Note: the PDK is modified. The flow below ran on IHP SG13G2 with a modified .lib file, in which the cells' delays, pin capacitances and power were randomly rescaled. The results are therefore not those of the original IHP SG13G2. The other PDK files (.lef, .gds, wire RC) are unchanged.

### config.mk
export PLATFORM = ihp-sg13g2
export DESIGN_NAME = led_frame_ctrl_flat
export DESIGN_NICKNAME = d
export VERILOG_FILES = /design/src/rtl/led_frame_ctrl_if.sv /design/src/rtl/led_frame_ctrl.sv /design/src/flat_wrapper.sv
export SDC_FILE = /design/constraint.sdc
export NUM_CORES = 1
export LEC_CHECK = 0
export BUFFER_PORTS_ARGS = -buffer_cell sg13g2_buf_1
export CELL_PAD_IN_SITES_DETAIL_PLACEMENT = 0
export CELL_PAD_IN_SITES_GLOBAL_PLACEMENT = 1
export CORE_MARGIN = 20
export CORE_UTILIZATION = 42
export CTS_CLUSTER_SIZE = 4
export DETAILED_ROUTE_END_ITERATION = 6
export LIB_FILES = /design/modified/sg13g2_stdcell_typ_1p20V_25C.lib
export PLACE_DENSITY = 0.77
export SLEW_MARGIN = 30
export SYNTH_ARGS = -nofsm -noshare
export SYNTH_HDL_FRONTEND = slang
export SYNTH_SLANG_ARGS = --single-unit
### constraint.sdc
create_clock -name clk_in -period 2 [get_ports clk_in]
set_clock_uncertainty 0.1 [all_clocks]
set_input_delay 0.3 -clock clk_in [delete_from_list [all_inputs] [get_ports clk_in]]
set_output_delay 0.3 -clock clk_in [all_outputs]
set_load 0.005 [all_outputs]
### src/rtl/led_frame_ctrl_if.sv
// Byte-stream and frame-engine signals of the LED frame sequencer.
// spi_rdy_in is a one-cycle strobe qualifying spi_data_in; ram_wr_en_out is a
// one-cycle strobe qualifying address/data; frame_start_out is a one-cycle
// request that is only raised while frame_busy_in is low.
interface led_frame_ctrl_if #(
  parameter int ADDR_WIDTH = 9
);
  logic                  spi_rdy_in;
  logic [7:0]            spi_data_in;
  logic                  frame_busy_in;
  logic                  ram_wr_en_out;
  logic [ADDR_WIDTH-1:0] ram_wr_addr_out;
  logic [7:0]            ram_wr_data_out;
  logic [ADDR_WIDTH:0]   frame_len_out;
  logic                  frame_start_out;
  logic                  err_out;
  logic [1:0]            dbg_state_out;

  modport master (
    input  spi_rdy_in, spi_data_in, frame_busy_in,
    output ram_wr_en_out, ram_wr_addr_out, ram_wr_data_out,
    output frame_len_out, frame_start_out, err_out, dbg_state_out
  );

  modport slave (
    output spi_rdy_in, spi_data_in, frame_busy_in,
    input  ram_wr_en_out, ram_wr_addr_out, ram_wr_data_out,
    input  frame_len_out, frame_start_out, err_out, dbg_state_out
  );
endinterface

### src/rtl/led_frame_ctrl.sv
// Command sequencer: decodes set-length / stream-pixels / show-frame bytes,
// writes the frame RAM and hands finished frames to the output engine.
module led_frame_ctrl #(
  parameter int ADDR_WIDTH = 9
) (
  input  logic             clk_in,
  input  logic             rst_n_in,
  input  logic             spi_cs_n_in,
  led_frame_ctrl_if.master bus
);

  localparam int          LEN_W   = ADDR_WIDTH + 1;
  localparam logic [16:0] LEN_MAX = 17'(1) << ADDR_WIDTH;

  // Encoding is visible on dbg_state_out: 0 IDLE, 1 LEN_H, 2 LEN_L, 3 DATA.
  typedef enum logic [1:0] {
    IDLE  = 2'd0,
    LEN_H = 2'd1,
    LEN_L = 2'd2,
    DATA  = 2'd3
  } state_t;

  state_t                state_q;
  logic                  cs_meta_q;
  logic                  cs_sync_q;
  logic                  cs_prev_q;
  logic [7:0]            len_hi_q;
  logic [LEN_W-1:0]      wr_ptr_q;
  logic                  show_pend_q;
  logic                  ram_wr_en_q;
  logic [ADDR_WIDTH-1:0] ram_wr_addr_q;
  logic [7:0]            ram_wr_data_q;
  logic [LEN_W-1:0]      frame_len_q;
  logic                  frame_start_q;
  logic                  err_q;

  logic        cs_end;
  logic [15:0] len_word;
  logic        len_ok;

  assign cs_end   = cs_sync_q & ~cs_prev_q;
  assign len_word = {len_hi_q, bus.spi_data_in};
  assign len_ok   = (len_word != 16'd0) && ({1'b0, len_word} <= LEN_MAX);

  always_ff @(posedge clk_in or negedge rst_n_in) begin
    if (!rst_n_in) begin
      state_q       <= IDLE;
      cs_meta_q     <= 1'b1;
      cs_sync_q     <= 1'b1;
      cs_prev_q     <= 1'b1;
      len_hi_q      <= 8'd0;
      wr_ptr_q      <= '0;
      show_pend_q   <= 1'b0;
      ram_wr_en_q   <= 1'b0;
      ram_wr_addr_q <= '0;
      ram_wr_data_q <= 8'd0;
      frame_len_q   <= '0;
      frame_start_q <= 1'b0;
      err_q         <= 1'b0;
    end else begin
      cs_meta_q     <= spi_cs_n_in;
      cs_sync_q     <= cs_meta_q;
      cs_prev_q     <= cs_sync_q;
      ram_wr_en_q   <= 1'b0;
      frame_start_q <= 1'b0;

      // An empty frame is never started; the request is simply dropped.
      if (show_pend_q && !bus.frame_busy_in) begin
        show_pend_q   <= 1'b0;
        frame_start_q <= (frame_len_q != '0);
      end

      if (bus.spi_rdy_in) begin
        case (state_q)
          IDLE: begin
            case (bus.spi_data_in)
              8'h2A: state_q <= LEN_H;
              8'h2B: begin
                wr_ptr_q <= '0;
                state_q  <= DATA;
              end
              8'h2C:   show_pend_q <= 1'b1;
              default: state_q     <= IDLE;
            endcase
          end
          LEN_H: begin
            len_hi_q <= bus.spi_data_in;
            state_q  <= LEN_L;
          end
          LEN_L: begin
            if (len_ok) begin
              frame_len_q <= len_word[LEN_W-1:0];
              err_q       <= 1'b0;
            end else begin
              err_q <= 1'b1;
            end
            state_q <= IDLE;
          end
          DATA: begin
            if (wr_ptr_q < frame_len_q) begin
              ram_wr_en_q   <= 1'b1;
              ram_wr_addr_q <= wr_ptr_q[ADDR_WIDTH-1:0];
              ram_wr_data_q <= bus.spi_data_in;
              wr_ptr_q      <= wr_ptr_q + 1'b1;
            end
          end
          default: state_q <= IDLE;
        endcase
      end

      // End of transaction wins over any transition taken by the same byte.
      if (cs_end) begin
        state_q <= IDLE;
      end
    end
  end

  assign bus.ram_wr_en_out   = ram_wr_en_q;
  assign bus.ram_wr_addr_out = ram_wr_addr_q;
  assign bus.ram_wr_data_out = ram_wr_data_q;
  assign bus.frame_len_out   = frame_len_q;
  assign bus.frame_start_out = frame_start_q;
  assign bus.err_out         = err_q;
  assign bus.dbg_state_out   = state_q;

endmodule

### src/flat_wrapper.sv
// flat-port wrapper written by rule: the top's interface ports become plain ports
module led_frame_ctrl_flat 
#(
  parameter int ADDR_WIDTH = 9
)
  (clk_in, rst_n_in, spi_cs_n_in, bus_spi_rdy_in, bus_spi_data_in, bus_frame_busy_in, bus_ram_wr_en_out, bus_ram_wr_addr_out, bus_ram_wr_data_out, bus_frame_len_out, bus_frame_start_out, bus_err_out, bus_dbg_state_out);
  led_frame_ctrl_if #(.ADDR_WIDTH(ADDR_WIDTH)) bus_i ();
  input  logic clk_in;
  input  logic rst_n_in;
  input  logic spi_cs_n_in;
  input wire logic [$bits(bus_i.spi_rdy_in)-1:0] bus_spi_rdy_in;
  input wire logic [$bits(bus_i.spi_data_in)-1:0] bus_spi_data_in;
  input wire logic [$bits(bus_i.frame_busy_in)-1:0] bus_frame_busy_in;
  output wire logic [$bits(bus_i.ram_wr_en_out)-1:0] bus_ram_wr_en_out;
  output wire logic [$bits(bus_i.ram_wr_addr_out)-1:0] bus_ram_wr_addr_out;
  output wire logic [$bits(bus_i.ram_wr_data_out)-1:0] bus_ram_wr_data_out;
  output wire logic [$bits(bus_i.frame_len_out)-1:0] bus_frame_len_out;
  output wire logic [$bits(bus_i.frame_start_out)-1:0] bus_frame_start_out;
  output wire logic [$bits(bus_i.err_out)-1:0] bus_err_out;
  output wire logic [$bits(bus_i.dbg_state_out)-1:0] bus_dbg_state_out;
  assign bus_i.spi_rdy_in = bus_spi_rdy_in;
  assign bus_i.spi_data_in = bus_spi_data_in;
  assign bus_i.frame_busy_in = bus_frame_busy_in;
  assign bus_ram_wr_en_out = bus_i.ram_wr_en_out;
  assign bus_ram_wr_addr_out = bus_i.ram_wr_addr_out;
  assign bus_ram_wr_data_out = bus_i.ram_wr_data_out;
  assign bus_frame_len_out = bus_i.frame_len_out;
  assign bus_frame_start_out = bus_i.frame_start_out;
  assign bus_err_out = bus_i.err_out;
  assign bus_dbg_state_out = bus_i.dbg_state_out;
  led_frame_ctrl #(.ADDR_WIDTH(ADDR_WIDTH)) u_core (.clk_in(clk_in), .rst_n_in(rst_n_in), .spi_cs_n_in(spi_cs_n_in), .bus(bus_i));
endmodule
### ihp-sg13g2_excerpts/config.mk
# Some lines of ihp-sg13g2/config.mk
# The design's config.mk overrides what is set with ?=.
export DONT_USE_CELLS += \
sg13g2_lgcp_1 \
sg13g2_sighold \
sg13g2_slgcp_1 \
sg13g2_dfrbp_2
export CORE_MARGIN ?= 17.5
export PLACE_DENSITY ?= 0.65
export MIN_ROUTING_LAYER    ?= Metal2
export MAX_ROUTING_LAYER    ?= Metal5
### ihp-sg13g2_excerpts/tech.lef
# Some lines of ihp-sg13g2/lef/sg13g2_tech.lef
LAYER Metal2
  TYPE ROUTING ;
  DIRECTION VERTICAL ;
  PITCH 0.48 ;
  WIDTH 0.20 ;
END Metal2
LAYER Metal3
  TYPE ROUTING ;
  DIRECTION HORIZONTAL ;
  PITCH 0.42 ;
  WIDTH 0.20 ;
END Metal3
LAYER Metal4
  TYPE ROUTING ;
  DIRECTION VERTICAL ;
  PITCH 0.48 ;
  WIDTH 0.20 ;
END Metal4
LAYER Metal5
  TYPE ROUTING ;
  DIRECTION HORIZONTAL ;
  PITCH 0.42 ;
  WIDTH 0.20 ;
END Metal5
# Some lines of ihp-sg13g2/lef/sg13g2_stdcell.lef
SITE CoreSite
  CLASS CORE ;
  SIZE 0.48 BY 3.78 ;
END CoreSite
### ihp-sg13g2_excerpts/setRC.tcl
# Some lines of ihp-sg13g2/setRC.tcl
# kohm/um and pF/um, for estimates until the routed wires are extracted.
set_layer_rc -layer Metal2 -resistance 2.53519E-03 -capacitance 1.69121E-04
set_layer_rc -layer Metal3 -resistance 1.54329E-03 -capacitance 1.82832E-04
set_layer_rc -layer Metal4 -resistance 6.31424E-04 -capacitance 1.66454E-04
set_layer_rc -layer Metal5 -resistance 6.84051E-04 -capacitance 8.57431E-05
set_wire_rc -signal -resistance 2.07259E-03 -capacitance 1.73072E-04
set_wire_rc -clock -resistance 2.48603E-03 -capacitance 1.44812E-04
### ihp-sg13g2_excerpts/modified/cells.lib
/* modified .lib (not the original values) */
/* An excerpt, not the whole library; the values are the modified ones that the flow read. It holds,
   for a selection of cell families, the type with the most total area after synthesis of the first
   run. It also covers part of the worst setup path after layout of the first run. Delay tables are
   given for some arcs of that path, cut to the rows and columns near its slews and loads. The other
   tables are samples, cut to their first index points. Everything else is left out. */
/* /design/modified/sg13g2_stdcell_typ_1p20V_25C.lib (modified) */
library (sg13g2_stdcell_typ_1p20V_25C) {
  delay_model : table_lookup;
  capacitive_load_unit (1,pf);
  leakage_power_unit : "1pW";
  time_unit : "1ns";
  voltage_unit : "1V";
  nom_voltage : 1.2;
  power_lut_template (POWER_7x7ds1) {
    variable_1 : input_transition_time;
    variable_2 : total_output_net_capacitance;
  }
  lu_table_template (TIMING_DELAY_7x7ds1) {
    variable_1 : input_net_transition;
    variable_2 : total_output_net_capacitance;
  }
  power_lut_template (passive_POWER_7x1ds1) {
    variable_1 : input_transition_time;
  }
  cell (sg13g2_a21oi_1) {
    area : 9.072;
    cell_leakage_power : 121.346;
    pin (Y) {
      direction : "output";
      function : "!((A1*A2)+B1)";
    }
    pin (A1) {
      direction : "input";
      capacitance : 0.00310434;
      rise_capacitance : 0.0030755;
      fall_capacitance : 0.00313318;
    }
    pin (A2) {
      direction : "input";
      capacitance : 0.00314097;
      rise_capacitance : 0.00318869;
      fall_capacitance : 0.00309325;
    }
    pin (B1) {
      direction : "input";
      capacitance : 0.00296464;
      rise_capacitance : 0.00303726;
      fall_capacitance : 0.00289202;
    }
  }
  cell (sg13g2_a21oi_2) {
    area : 14.5152;
    pin (Y) {
      direction : "output";
      function : "!((A1*A2)+B1)";
      timing () {
        related_pin : "A2";
        timing_sense : negative_unate;
        timing_type : combinational;
        cell_rise (TIMING_DELAY_7x7ds1) {
          index_1 ("0.0186, 0.0966, 0.174, 0.3294");
          index_2 ("0.001, 0.0468");
          values ( \
            "0.0693537, 0.252583", \
            "0.106826, 0.297644", \
            "0.128568, 0.3355", \
            "0.156458, 0.40237" \
          );
        }
      }
    }
    pin (A1) {
      direction : "input";
      capacitance : 0.00598743;
      rise_capacitance : 0.00593085;
      fall_capacitance : 0.006044;
    }
    pin (A2) {
      direction : "input";
      capacitance : 0.00626269;
      rise_capacitance : 0.0063565;
      fall_capacitance : 0.00616888;
    }
    pin (B1) {
      direction : "input";
      capacitance : 0.00580931;
      rise_capacitance : 0.0059551;
      fall_capacitance : 0.00566352;
    }
  }
  cell (sg13g2_and3_1) {
    area : 12.7008;
    cell_leakage_power : 148.129;
    pin (X) {
      direction : "output";
      function : "(A*B*C)";
      timing () {
        related_pin : "A";
        timing_sense : positive_unate;
        timing_type : combinational;
        cell_rise (TIMING_DELAY_7x7ds1) {
          index_1 ("0.0186, 0.0966, 0.174");
          index_2 ("0.001, 0.0234, 0.039");
          values ( \
            "0.128558, 0.236676, 0.299544", \
            "0.174031, 0.28288, 0.346159", \
            "0.207134, 0.318178, 0.381488" \
          );
        }
      }
    }
    pin (A) {
      direction : "input";
      capacitance : 0.00344858;
      rise_capacitance : 0.0034389;
      fall_capacitance : 0.00345825;
    }
    pin (B) {
      direction : "input";
      capacitance : 0.0034196;
      rise_capacitance : 0.00347688;
      fall_capacitance : 0.00336231;
    }
    pin (C) {
      direction : "input";
      capacitance : 0.00343057;
      rise_capacitance : 0.00350419;
      fall_capacitance : 0.00335696;
    }
  }
  cell (sg13g2_buf_1) {
    area : 7.2576;
    pin (X) {
      direction : "output";
      function : "A";
      timing () {
        related_pin : "A";
        timing_sense : positive_unate;
        timing_type : combinational;
        cell_fall (TIMING_DELAY_7x7ds1) {
          index_1 ("0.174, 0.3294");
          index_2 ("0.001, 0.0234");
          values ( \
            "0.191866, 0.297504", \
            "0.24156, 0.354152" \
          );
        }
      }
    }
    pin (A) {
      direction : "input";
      capacitance : 0.00219549;
      rise_capacitance : 0.00222395;
      fall_capacitance : 0.00216703;
    }
  }
  cell (sg13g2_buf_8) {
    area : 23.5872;
    cell_leakage_power : 768.886;
    pin (X) {
      direction : "output";
      function : "A";
      internal_power () {
        related_pin : "A";
        rise_power (POWER_7x7ds1) {
          index_1 ("0.0186, 0.0966");
          index_2 ("0.001, 0.1872, 0.312");
          values ( \
            "0.0321082, 0.0357804, 0.0359661", \
            "0.0314757, 0.0340167, 0.0348954" \
          );
        }
      }
    }
    pin (A) {
      direction : "input";
      capacitance : 0.00830881;
      rise_capacitance : 0.00844758;
      fall_capacitance : 0.00817004;
    }
  }
  cell (sg13g2_dfrbpq_1) {
    area : 48.9888;
    cell_leakage_power : 689.197;
    pin (Q) {
      direction : "output";
      function : "IQ";
    }
    pin (CLK) {
      direction : "input";
      capacitance : 0.00337901;
      rise_capacitance : 0.00362261;
      fall_capacitance : 0.00309481;
      internal_power () {
        rise_power (passive_POWER_7x1ds1) {
          index_1 ("0.0186, 0.0966, 0.174");
          values ( \
            "0.00729089, 0.00703593, 0.00705335" \
          );
        }
      }
    }
    pin (D) {
      direction : "input";
      capacitance : 0.00173194;
      rise_capacitance : 0.00171963;
      fall_capacitance : 0.00174426;
    }
    pin (RESET_B) {
      direction : "input";
      capacitance : 0.00620573;
      rise_capacitance : 0.00621784;
      fall_capacitance : 0.00619562;
    }
    ff (IQ,IQN) {
      clear : "RESET_B'";
      clocked_on : "CLK";
      next_state : "D";
    }
  }
  cell (sg13g2_dfrbpq_2) {
    area : 50.8032;
    pin (Q) {
      direction : "output";
      function : "IQ";
      timing () {
        related_pin : "CLK";
        timing_sense : non_unate;
        timing_type : rising_edge;
        cell_rise (TIMING_DELAY_7x7ds1) {
          index_1 ("0.0186, 0.0966, 0.174");
          index_2 ("0.001, 0.0468");
          values ( \
            "0.244519, 0.349298", \
            "0.299341, 0.404106", \
            "0.336844, 0.441586" \
          );
        }
      }
    }
    pin (CLK) {
      direction : "input";
      capacitance : 0.00339045;
      rise_capacitance : 0.00363447;
      fall_capacitance : 0.00310577;
    }
    pin (D) {
      direction : "input";
      capacitance : 0.0017364;
      rise_capacitance : 0.00172426;
      fall_capacitance : 0.00174855;
    }
    pin (RESET_B) {
      direction : "input";
      capacitance : 0.00625948;
      rise_capacitance : 0.00627212;
      fall_capacitance : 0.00624895;
    }
    ff (IQ,IQN) {
      clear : "RESET_B'";
      clocked_on : "CLK";
      next_state : "D";
    }
  }
  cell (sg13g2_inv_1) {
    area : 5.4432;
    cell_leakage_power : 63.6332;
    pin (Y) {
      direction : "output";
      function : "!(A)";
      timing () {
        related_pin : "A";
        timing_sense : negative_unate;
        timing_type : combinational;
        cell_rise (TIMING_DELAY_7x7ds1) {
          index_1 ("0.0186, 0.0966, 0.174");
          index_2 ("0.001, 0.0234");
          values ( \
            "0.0269398, 0.111215", \
            "0.0521818, 0.166866", \
            "0.0647917, 0.210949" \
          );
        }
      }
    }
    pin (A) {
      direction : "input";
      capacitance : 0.00318287;
      rise_capacitance : 0.00324031;
      fall_capacitance : 0.00312544;
    }
  }
  cell (sg13g2_mux2_1) {
    area : 18.144;
    cell_leakage_power : 413.85;
    pin (X) {
      direction : "output";
      function : "(!S*A0)+(S*A1)";
      timing () {
        related_pin : "A0";
        timing_sense : positive_unate;
        timing_type : combinational;
        cell_rise (TIMING_DELAY_7x7ds1) {
          index_1 ("0.0186, 0.0966");
          index_2 ("0.001, 0.0234, 0.039");
          values ( \
            "0.0902045, 0.170837, 0.221519", \
            "0.130753, 0.211765, 0.262558" \
          );
        }
      }
      internal_power () {
        related_pin : "S";
        rise_power (POWER_7x7ds1) {
          index_1 ("0.0186, 0.0966, 0.174");
          index_2 ("0.001, 0.0234");
          values ( \
            "0.00925831, 0.00964652", \
            "0.00916514, 0.00953366", \
            "0.00913331, 0.00942962" \
          );
        }
      }
    }
    pin (A0) {
      direction : "input";
      capacitance : 0.00269713;
      rise_capacitance : 0.00273832;
      fall_capacitance : 0.00265594;
    }
    pin (A1) {
      direction : "input";
      capacitance : 0.00279807;
      rise_capacitance : 0.00283909;
      fall_capacitance : 0.00275705;
    }
    pin (S) {
      direction : "input";
      capacitance : 0.0048988;
      rise_capacitance : 0.00494369;
      fall_capacitance : 0.00485391;
    }
  }
  cell (sg13g2_nand2b_1) {
    area : 9.072;
    cell_leakage_power : 191.641;
    pin (Y) {
      direction : "output";
      function : "!(!A_N*B)";
      timing () {
        related_pin : "B";
        timing_sense : negative_unate;
        timing_type : combinational;
        cell_fall (TIMING_DELAY_7x7ds1) {
          index_1 ("0.0186, 0.0966, 0.174, 0.3294");
          index_2 ("0.001, 0.0234, 0.039");
          values ( \
            "0.0613257, 0.21466, 0.318268", \
            "0.0990939, 0.272105, 0.377212", \
            "0.12219, 0.322106, 0.432451", \
            "0.152292, 0.404627, 0.528494" \
          );
        }
      }
    }
    pin (A_N) {
      direction : "input";
      capacitance : 0.00320632;
      rise_capacitance : 0.0032491;
      fall_capacitance : 0.00316353;
    }
    pin (B) {
      direction : "input";
      capacitance : 0.00432628;
      rise_capacitance : 0.00449551;
      fall_capacitance : 0.00415707;
    }
  }
  cell (sg13g2_nor2_1) {
    area : 7.2576;
    cell_leakage_power : 84.582;
    pin (Y) {
      direction : "output";
      function : "!(A+B)";
      timing () {
        related_pin : "A";
        timing_sense : negative_unate;
        timing_type : combinational;
        cell_rise (TIMING_DELAY_7x7ds1) {
          index_1 ("0.0186, 0.0966");
          index_2 ("0.001, 0.0234, 0.039");
          values ( \
            "0.0494985, 0.204042, 0.309981", \
            "0.0774205, 0.240767, 0.347063" \
          );
        }
      }
    }
    pin (A) {
      direction : "input";
      capacitance : 0.00325353;
      rise_capacitance : 0.00322303;
      fall_capacitance : 0.00328402;
    }
    pin (B) {
      direction : "input";
      capacitance : 0.00312339;
      rise_capacitance : 0.00320226;
      fall_capacitance : 0.00304451;
    }
  }
  cell (sg13g2_o21ai_1) {
    area : 9.072;
    cell_leakage_power : 130.439;
    pin (Y) {
      direction : "output";
      function : "!((A1+A2)*B1)";
      timing () {
        related_pin : "A2";
        timing_sense : negative_unate;
        timing_type : combinational;
        cell_rise (TIMING_DELAY_7x7ds1) {
          index_1 ("0.0966, 0.174");
          index_2 ("0.001, 0.0234");
          values ( \
            "0.0958082, 0.274671", \
            "0.118311, 0.312607" \
          );
        }
      }
    }
    pin (A1) {
      direction : "input";
      capacitance : 0.00330412;
      rise_capacitance : 0.0033949;
      fall_capacitance : 0.00321334;
    }
    pin (A2) {
      direction : "input";
      capacitance : 0.00327379;
      rise_capacitance : 0.00345699;
      fall_capacitance : 0.00309059;
    }
    pin (B1) {
      direction : "input";
      capacitance : 0.00314544;
      rise_capacitance : 0.00323363;
      fall_capacitance : 0.00305725;
    }
  }
  cell (sg13g2_or2_1) {
    area : 9.072;
    cell_leakage_power : 210.258;
    pin (X) {
      direction : "output";
      function : "(A+B)";
      timing () {
        related_pin : "A";
        timing_sense : positive_unate;
        timing_type : combinational;
        cell_rise (TIMING_DELAY_7x7ds1) {
          index_1 ("0.0186, 0.0966, 0.174");
          index_2 ("0.001, 0.0234, 0.039");
          values ( \
            "0.0648217, 0.140692, 0.19064", \
            "0.10756, 0.184032, 0.234041", \
            "0.135122, 0.212594, 0.262555" \
          );
        }
      }
    }
    pin (A) {
      direction : "input";
      capacitance : 0.00293781;
      rise_capacitance : 0.00292657;
      fall_capacitance : 0.00294905;
    }
    pin (B) {
      direction : "input";
      capacitance : 0.00273357;
      rise_capacitance : 0.00279526;
      fall_capacitance : 0.00267187;
    }
  }
  cell (sg13g2_xor2_1) {
    area : 14.5152;
    cell_leakage_power : 240.262;
    pin (X) {
      direction : "output";
      function : "(A^B)";
      timing () {
        related_pin : "A";
        timing_sense : non_unate;
        timing_type : combinational;
        cell_rise (TIMING_DELAY_7x7ds1) {
          index_1 ("0.0186, 0.0966");
          index_2 ("0.001, 0.0234");
          values ( \
            "0.071646, 0.232614", \
            "0.106554, 0.272996" \
          );
        }
      }
    }
    pin (A) {
      direction : "input";
      capacitance : 0.00775611;
      rise_capacitance : 0.00784843;
      fall_capacitance : 0.00766379;
    }
    pin (B) {
      direction : "input";
      capacitance : 0.00693307;
      rise_capacitance : 0.00704264;
      fall_capacitance : 0.00682351;
    }
  }
}
(results with the modified .lib)
# After elaboration in Yosys (flattened, before gate mapping)
# Index checks and enable logic that the tools add are counted.
# op_classes
add_sub_neg,1
magnitude_cmp,2
eq_ne,9
n_mux,16
n_bitwise,2
n_reduce_logical,15
# ops
operator,n
$eq A8 B6 Y1 const B,3
$mux W10,2
$pmux W10 S2,1
$le A16 B10 Y1 const B,1
$reduce_bool A16 Y1,1
$pmux W2 S3,2
$add A10 B1 Y10 const B,1
$lt A10 B10 Y1,1
$reduce_bool A10 Y1,1
$mux W1,9
$reduce_and A3 Y1,3
$eq A2 B2 Y1 const B,2
$mux W2,2
$reduce_and A2 Y1,2
$reduce_and A4 Y1,1
$reduce_bool A2 Y1,2
$reduce_bool A4 Y1,1
$ne A3 B2 Y1 const B,1
$eq A2 B1 Y1 const B,1
$logic_and A1 B1 Y1,2
$logic_not A2 Y1,1
$ne A2 B1 Y1 const B,1
$ne A2 B2 Y1 const B,1
$and A1 B1 Y1,1
other kinds (2),2
# totals
reg_bits,54
in_bits,13
out_inout_bits,32
elab_cells,58

# Longest topological paths before layout
# Gate-level depths: netlist of the first run.
# logic_depth
depth_word,6
ltp_mapped,9
ltp_nobuf,6

# Least setup slack after synthesis of the first run
# OpenSTA, ideal clock, no wires.
# synth_path
path_kind,flip-flop to flip-flop
start,register u_core.frame_len_q[4] (netlist: u_core.bus.frame_len_out[4])
end,register u_core.wr_ptr_q[9]
setup_ns,0.220
t_arrival_ns,1.842
required_ns,1.680
setup_slack_ns,-0.161
path_stages_with_launch,9
n_path_buf,2
period_less_slack_ns,2.161
path_cell_list,dfrbpq_1 > nand2b_1 > nand4_1 > a221oi_1 > o21ai_1 > buf_4 > nand2b_2 > buf_8 > a221oi_1
# synth_via
elab_chain_len,3
# synth_rtl
item,line_no,text
start: declaration,led_frame_ctrl.sv:33,logic [LEN_W-1:0] frame_len_q;
start signal: assignment,led_frame_ctrl.sv:92,frame_len_q <= len_word[LEN_W-1:0];
$lt A10 B10 Y1,led_frame_ctrl.sv:100,if (wr_ptr_q < frame_len_q) begin
$ne A2 B1 Y1 (no line),n/a,
$reduce_and A4 Y1 (no line),n/a,
end signal: assignment,led_frame_ctrl.sv:104,wr_ptr_q <= wr_ptr_q + 1'b1;
end: declaration,led_frame_ctrl.sv:28,logic [LEN_W-1:0] wr_ptr_q;
# Every way passes these cells.
# A chain may end at the register's enable or synchronous reset.

# Worst setup path in the final report of the first run
# layout_path
start,register u_core.wr_ptr_q[1]
end,register u_core.wr_ptr_q[2]
# layout_via
elab_chain_len,3
word_cells_on_any_way,6
cone_classes,add/sub: 1; order compare: 1; eq/ne: 1; mux: 2; reduce/logical: 1
# layout_rtl
item,line_no
$add A10 B1 Y10 or $lt A10 B10 Y1 (tied branches),"led_frame_ctrl.sv:104, led_frame_ctrl.sv:100"
$mux W10 or $ne A2 B1 Y1 (tied branches),n/a
$pmux W10 S2 or $reduce_and A4 Y1 (tied branches),n/a
# Parallel ways exist; a longest one is shown, timed or not. The select of a mux whose other input is x is not followed.

# Cells and area after synthesis of the first run, for the excerpt's cell types
# synth_cells_by_type
cell,n,area_um2
dfrbpq_1,54,2645.4
mux2_1,33,598.8
buf_8,6,141.5
a21oi_1,14,127.0
o21ai_1,12,108.9
nand2b_1,10,90.7
nor2_1,12,87.1
inv_1,15,81.6
xor2_1,3,43.5
and3_1,3,38.1
or2_1,2,18.1
buf_1,2,14.5
other types (19),72,792.7
total,238,4788.0

# Cell delays on the worst setup path of the routed design of the first run
# With extracted wires. A load is pins plus wire; the timer also models wire resistance, so a delay can differ from the table's value at that load.
# layout_launch
path_kind,flip-flop to flip-flop
launch_clk_at_ns,0.4940
# layout_path_arcs
cell,pins,edge_in_out,input_wire_delay_ns,in_slew_ns,output_load_pF,arc_delay_ns,out_arrival_ns
dfrbpq_2,CLK->Q,rise->rise,0.0000,0.1094,0.0332,0.3786,0.8727
nand2b_1,B->Y,rise->fall,0.0008,0.1138,0.0072,0.1536,1.0270
a21oi_2,A2->Y,fall->rise,0.0000,0.1009,0.0070,0.1330,1.1600
a221oi_1,B2->Y,rise->fall,0.0001,0.0877,0.0044,0.1249,1.2850
o21ai_1,A2->Y,fall->rise,0.0000,0.1250,0.0077,0.1592,1.4442
buf_2,A->X,rise->rise,0.0001,0.1309,0.0212,0.2472,1.6916
nand2b_2,B->Y,rise->fall,0.0003,0.1018,0.0350,0.2278,1.9196
buf_1,A->X,fall->fall,0.0003,0.2031,0.0066,0.2280,2.1479
a221oi_1,B1->Y,fall->rise,0.0001,0.0647,0.0023,0.1669,2.3150
# layout_path_end
t_arrival_ns,2.3150
required_ns,2.1979
setup_slack_ns,-0.1170

(results with the modified .lib)
==> summary.md, run 1 <==
| Metric | Value |
|---|---|
| Post-synth top area cell | dfrbpq_1 |
| Switching Share | 24.6% |
| Ports | 45 |
| Critical Path RT | 2.20 ns |
| Crit-path max FO | 8 |
| Worst slew pin tran | 0.372 ns |
| Die Wd | 147 um |
| Xor and xnor area share after synthesis | 0.909% |
| Post-synthesis mux area share | 12.5% |
| HP Class | input port to async pin |
| Commonest non-fill, non-tap cell in the layout | buf_1 |
| Simple logic cell fraction of the synthesized area | 16.3% |
| Crit-path leading delay family | compound AO/OA/AOI/OAI gates |
| Critical-path cell list | nand2b_1 -> a21oi_2 -> a221oi_1 -> o21ai_1 -> buf_2 -> nand2b_2 -> buf_1 -> a221oi_1 |
| Relative slew margins | 85.2% |
| Worst setup EP type | register |
| Data arrival, critical path | 2.31 ns |
| Worst-path clk slew | 0.11 ns |
| Worst path slowest cell | dfrbpq_2 |
| Syn Area/Cell | 20.1 um2 |
| Fmax | 0.472 GHz |
| Total track usage | 6.03% |
| Hold Vio Cnt, Final | 0 |
| NumNets Final | 377 |
| Final worst setup slack | -0.117 ns |
| Failing checks | setup timing |
| Worst setup path startpoint | u_core.wr_ptr_q[1]$_DFFE_PN0P_ |
| ANT cells | 0 |
| Drt wl/cell | 25.1 um |
| Cell Area, Synth | 4790 um2 |
| Power share of the sequential group | 61.6% |
| Clock Tree Buf Depth | 2 |
| Crit Path Category | register to register |
| Minimum clock period after layout | 2.12 ns |
| Commonest cells after routing, fill and taps aside | 109 x buf_1, 39 x dfrbpq_1, 33 x mux2_1 |
| Sequential fraction of the synthesis area | 55.3% |
| RSZ-0062 raised after global routing | true |
| Sink Count | 54 |
| Compound-Gate Fraction of Synth Area | 8.45% |
| Clock root cell | buf_4 |
| Status | complete, but fails checks |
| Layout cell share with drive strength beyond 1 | 16.1% |
| Initial drt markers | 100 |
| Most used DFF post-synth | dfrbpq_1 |
| Worst path bufs/invs | 2 |
| WL final | 9200 um |
| Total CTS buffers | 9 |
| Worst hold margin | 0.140 ns |
| Max-fanout violation count | 0 |
| #FFs+latches synth | 54 |
| Die Y | 147 um |
| Tapcells | 0 |
| Core area | 10900 um2 |
| Total chip power | 1.69 mW |
| Vias | 2140 |
| Initial antenna violation count | 0 |
| Top-area cell type share of the netlist area | 55.3% |
| Clock Latency Late Sink | 0.50 ns |
| Post-Synthesis Cells | 238 |
| Most used cell, CP | a221oi_1 |
| Largest family of logic cells by synthesized area | simple AND/OR/NAND/NOR gates |
| Final setup violation count | 26 |
| Top area cells in the synthesized netlist | dfrbpq_1 55%, mux2_1 13%, buf_8 3.0%, a21oi_1 2.7%, o21ai_1 2.3% |
| Combinational share of power | 11.4% |
| Syn. warnings | 1 |
| Critical Path Source Type | register |
| Largest net degree at the start of global routing | 9 |
| DR DRC count | 0 |
| Slew Viols, Final | 0 |
| FP Rows | 27 |
| Internal | 1.28 mW |
| Die ar. | 21500 um2 |
| Final worst path period share | 106% |
| Switching pwr | 417 uW |
| Max-cap violations | 0 |
| Final HPWL DP | 7300 um |
| Maximum VDD drop | 0.00229 V |
| Drt first pass iters | 4 |
| GP Congestion | 0.519 |
| Vias per cell | 5.83 |
| First-pass GRT wire length | 14400 um |
| Synth unique cells | 31 |
| Synth-to-layout area growth | 24.2% |
| Vias in the first global route | 2252 |
| Port bufs | 44 |
| CTS tree | built |
| Clock share of power | 27.1% |
| Cell Pwr Density | 285 nW/um2 |
| Final core utilization | 54.7% |
| Syn nets | 251 |
| RR Startpoint | u_core.wr_ptr_q[1]$_DFFE_PN0P_ |
| Grt ovf | 0 |
| DRT antenna net count | 0 |
| Max incr delay on CP | 0.38 ns |
| Static leakage | 521 nW |
| Initial Util | 44.0% |
| CTS H-tree lvls | 3 |
## routing by layer
layer	wire [um]	global-route usage, %	share of wire (%)	vias to the layer above
Metal3	4380	10.1	48	29
Metal2	4740	14.5	51	969
Metal5	0	0	0	-
Metal4	84	0	0.91	0
Metal1	-	-	-	1142
## power by group through the flow
stage          Clock (mW)  Combinational, mW  Sequential, mW
4_1_cts             0.474              0.191            1.04
6_report            0.459              0.192            1.04
2_1_floorplan           0              0.107            1.05
5_1_grt             0.511              0.215            1.05
3_5_place_dp            0              0.187            1.06
3_3_place_gp            0              0.182            1.06
## registers in the layout, indices dropped and copies added, names as in the netlist, 2 cells and up
register and flops:
u_core.bus.ram_wr_addr_out 9, u_core.bus.frame_len_out 10, u_core.len_hi_q 8, u_core.bus.dbg_state_out 2, u_core.bus.ram_wr_data_out 8, u_core.wr_ptr_q 10
## layout make-up
| type | instances | area, um2 |
|---|---|---|
| flip-flops and latches | 54 | 2670 |
| inverters | 16 | 99.8 |
| clock buffers | 14 | 181 |
| multi-input cells | 154 | 1840 |
| repair buffers | 129 | 1160 |
| fillers | 615 | 4930 |
## path summary, 6_finish.rpt
path | to | cells after the start | slack, ns
max in group asynchronous | u_core.len_hi_q[2]$_DFFE_PN0P_ | 3 | 0.90
setup / recovery | u_core.wr_ptr_q[2]$_DFFE_PN0P_ | 8 | -0.12
setup reg to reg | u_core.wr_ptr_q[2]$_DFFE_PN0P_ | 8 | -0.12
min in group clk_in | u_core.bus.ram_wr_data_out[1]$_DFFE_PN0P_ | 3 | 0.16
hold reg to reg | u_core.cs_sync_q$_DFF_PN1_ | 0 | 0.22
hold / removal | u_core.cs_meta_q$_DFF_PN1_ | 1 | 0.14
## kinds of logic (layout without fill, tap and decap cells)
family,Yosys count,in the layout
and+or+nand+nor,79,79
DFF,54,54
AOI/OAI and AO/OA,39,39
muxes,33,33
buffers and inverters,30,159
xor gates and xnor gates,3,3
## worst register-to-register path: cells and delay by family (launching register included)
family | cells | stage delay (ns)
AND/OR/NAND/NOR | 2 | 0.38
buffers and inverters | 2 | 0.48
flip-flops | 1 | 0.38
AO/OA/AOI/OAI | 4 | 0.58
## per-stage QoR
| stage | setup slack [ns] | area (um2) | setup TNS (ns) | instances |
|---|---|---|---|---|
| 6_report | -0.117 | 5950 | -1.42 | 367 |
| 5_1_grt | -0.281 | 5950 | -6.73 | 367 |
| 4_1_cts | -0.0968 | 5870 | -1.78 | 362 |
| 3_5_place_dp | -0.232 | 5610 | -4.85 | 343 |
| 3_3_place_gp | -0.198 | 5610 | -4.42 | 343 |
| 2_1_floorplan | -0.0866 | 4810 | -0.895 | 238 |
## synth_stat cells (3+ instances only)
master,count
dfrbpq_1,54
mux2_1,33
inv_1,15
a21oi_1,14
nor2_1,12
o21ai_1,12
nand2b_1,10
a221oi_1,7
nand2_1,7
nand3b_1,7
nor3_1,7
buf_8,6
a22oi_1,5
nor2b_1,5
and2_1,4
nand3_1,4
nand4_1,4
nor4_1,4
and3_1,3
buf_2,3
buf_4,3
nand2b_2,3
xor2_1,3
## what timing repair did
item / 4_1_cts / 5_1_grt
pin swaps: 3 / 6
resized for setup: 8 / 16
endpoints found under the setup margin: 28 / 39
endpoints found under the hold margin: 2 / 0
setup buffers: 3 / 5
hold buffers: 2 / 0
gates cloned: 0 / 0
No activity file was read; power rests on OpenSTA's default activity.
==> run 2, diff against run 1 <==
--- a/config.mk
+++ b/config.mk
@@ -14,6 +14,7 @@
 export DETAILED_ROUTE_END_ITERATION = 6
 export LIB_FILES = /design/modified/sg13g2_stdcell_typ_1p20V_25C.lib
 export PLACE_DENSITY = 0.77
+export SKIP_CTS_REPAIR_TIMING = 1
 export SLEW_MARGIN = 30
 export SYNTH_ARGS = -nofsm -noshare
 export SYNTH_HDL_FRONTEND = slang
(results with the modified .lib)
==> run 2 against run 1 <==
The run still ends with setup timing unresolved. Critical path depth is 1 lower. Die area stayed put. Combinational power hardly changed. Largest cell class unchanged. Setup slack better by 0.0020 ns. Critical path type unchanged. Non-clock buffer count is 2 lower.
==> summary.md, run 2 (synthesis gave the netlist of run 1 again) <==
| Metric | Value |
|---|---|
| Drt wl/cell | 25.2 um (+0.61%) |
| Die Y | 147 um (unchanged) |
| Vias per cell | 5.82 (-0.16%) |
| FP Rows | 27 (unchanged) |
| Critical Path RT | 2.21 ns (about the same) |
| Worst setup path startpoint | u_core.bus.frame_len_out[5]$_DFFE_PN0P_ |
| Crit Path Category | register to register |
| DR DRC count | 0 (unchanged) |
| Switching pwr | 416 uW (-0.41%) |
| Worst slew pin tran | 0.372 ns (+0.000521 ns) |
| Worst reg2reg path depth | 7 (-1) |
| Die Wd | 147 um (unchanged) |
| Combinational share of power | 11.3% (about the same) |
| Worst path slowest cell | nand2b_2 |
| Initial Util | 44.0% (unchanged) |
| Layout cell share with drive strength beyond 1 | 15.1% (-1.0 points) |
| Initial drt markers | 125 (+25%) |
| Slew Viols, Final | 0 (unchanged) |
| NumNets Final | 375 (-0.53%) |
| Core area | 10900 um2 (unchanged) |
| Cell Pwr Density | 286 nW/um2 (+0.54%) |
| Crit-path max FO | 7 (-1) |
| Hold Vio Cnt, Final | 0 (unchanged) |
| Clock Tree Buf Depth | 2 (unchanged) |
| Worst-path clk slew | 0.11 ns (about the same) |
| Reg2Reg Setup Slack | -0.12 ns (about the same) |
| Grt ovf | 0 (unchanged) |
| Power share of the sequential group | 61.6% (about the same) |
| Static leakage | 523 nW (+0.49%) |
| Final HPWL DP | 7300 um (unchanged) |
| Total CTS buffers | 9 (unchanged) |
| Ports | 45 (unchanged) |
| Levels on crit path | 7 (-1) |
| Minimum clock period after layout | 2.12 ns (-0.00200 ns) |
| Max incr delay on CP | 0.38 ns (about the same) |
| Fmax | 0.473 GHz (about the same) |
| Switching Share | 24.6% (-0.060 points) |
| Largest net degree at the start of global routing | 9 (unchanged) |
| Status | complete, but fails checks |
| Commonest non-fill, non-tap cell in the layout | buf_1 |
| DRT antenna net count | 0 (unchanged) |
| Max-cap violations | 0 (unchanged) |
| Critical Path Source Type | register |
| Worst reg2reg endpoint | u_core.bus.ram_wr_data_out[6]$_DFFE_PN0P_ |
| Clock Latency Late Sink | 0.49 ns (about the same) |
| Sink Count | 54 (unchanged) |
| Initial antenna violation count | 0 (unchanged) |
| Vias in the first global route | 2233 (-0.84%) |
| Commonest cells after routing, fill and taps aside | 108 x buf_1, 40 x dfrbpq_1, 33 x mux2_1 |
| Failing checks | setup timing |
| GP Congestion | 0.519 (unchanged) |
| Synth-to-layout area growth | 23.3% |
| CTS H-tree lvls | 3 (unchanged) |
| Final core utilization | 54.3% (-0.38 points) |
| HP Class | input port to async pin |
| Design area | 5910 um2 (-0.70%) |
| Critical-path cell list | nand2b_1 -> nand4_1 -> a221oi_1 -> o21ai_1 -> nand2b_2 -> buf_8 -> mux2_1 |
| Relative slew margins | 85.2% (about the same) |
| Area after DPL | 5610 um2 (unchanged) |
| Die ar. | 21500 um2 (unchanged) |
| Worst path bufs/invs | 1 (-1) |
| Vias | 2125 (-0.70%) |
| Worst setup EP type | register |
| Final worst path period share | 106% (about the same) |
| Tapcells | 0 (unchanged) |
| Data arrival, critical path | 2.33 ns (+0.02 ns) |
| Clock share of power | 27.0% (about the same) |
| Final worst setup slack | -0.115 ns (+0.00200 ns) |
| Port bufs | 44 (unchanged) |
| Crit-path leading delay family | simple AND/OR/NAND/NOR gates |
| Total track usage | 6.00% (-0.028 points) |
| First-pass GRT wire length | 14300 um (-0.40%) |
| Maximum VDD drop | 0.00233 V (+1.7%) |
| ANT cells | 0 (unchanged) |
| Clock root cell | buf_4 |
| RR Startpoint | u_core.bus.frame_len_out[5]$_DFFE_PN0P_ |
| WL final | 9200 um (about the same) |
| Internal | 1.28 mW (about the same) |
| RSZ-0062 raised after global routing | true |
| Final setup violation count | 27 (+3.8%) |
| Max-fanout violation count | 0 (unchanged) |
| CTS tree | built |
| Drt first pass iters | 4 (unchanged) |
==> run 2: worst max-delay path by stage <==
stage          slack [ns]                                        end
4_1_cts             -0.17             u_core.wr_ptr_q[8]$_DFFE_PN0P_
3_3_place_gp        -0.20    u_core.bus.frame_len_out[9]$_DFFE_PN0P_
5_1_grt             -0.29  u_core.bus.ram_wr_data_out[0]$_DFFE_PN0P_
2_1_floorplan       -0.09             u_core.wr_ptr_q[9]$_DFFE_PN0P_
3_5_place_dp        -0.23    u_core.bus.frame_len_out[5]$_DFFE_PN0P_
6_report            -0.12  u_core.bus.ram_wr_data_out[6]$_DFFE_PN0P_
==> run 2: power groups by stage <==
stage               sequential [mW]  combinational, mW  clock (mW)
finish                         1.04              0.192       0.457
global route                   1.05              0.214       0.511
CTS                            1.04              0.188       0.474
detailed placement             1.06              0.187           0
global placement               1.06              0.182           0
floorplan                      1.05              0.107           0
==> run 2: layer usage <==
| metal | global-route usage [%] | vias to the layer above | wire, um |
|---|---|---|---|
| Metal5 | 0 | - | 0 |
| Metal4 | 0 | 0 | 143 |
| Metal3 | 10.0 | 22 | 4350 |
| Metal2 | 14.5 | 968 | 4710 |
| Metal1 | - | 1135 | - |
==> run 2: per-stage QoR <==
step	setup WS, ns	setup TNS (ns)	instances	hold WS, ns	power, mW
final	-0.115	-2.27	365	0.153	1.69
after global routing	-0.290	-7.05	365	0.118	1.78
after CTS	-0.166	-2.89	357	-0.141	1.70
after detailed placement	-0.232	-4.85	343	0.182	1.25
after global placement	-0.198	-4.42	343	0.175	1.25
after floorplan	-0.0866	-0.895	238	0.173	1.16
==> run 2: area by class of cell <==
class	count	area, um2
inverter	16	99.8
sequential	54	2670
fill	617	4970
timing repair buffer	127	1130
multi-input combinational	154	1830
clock buffer	14	181
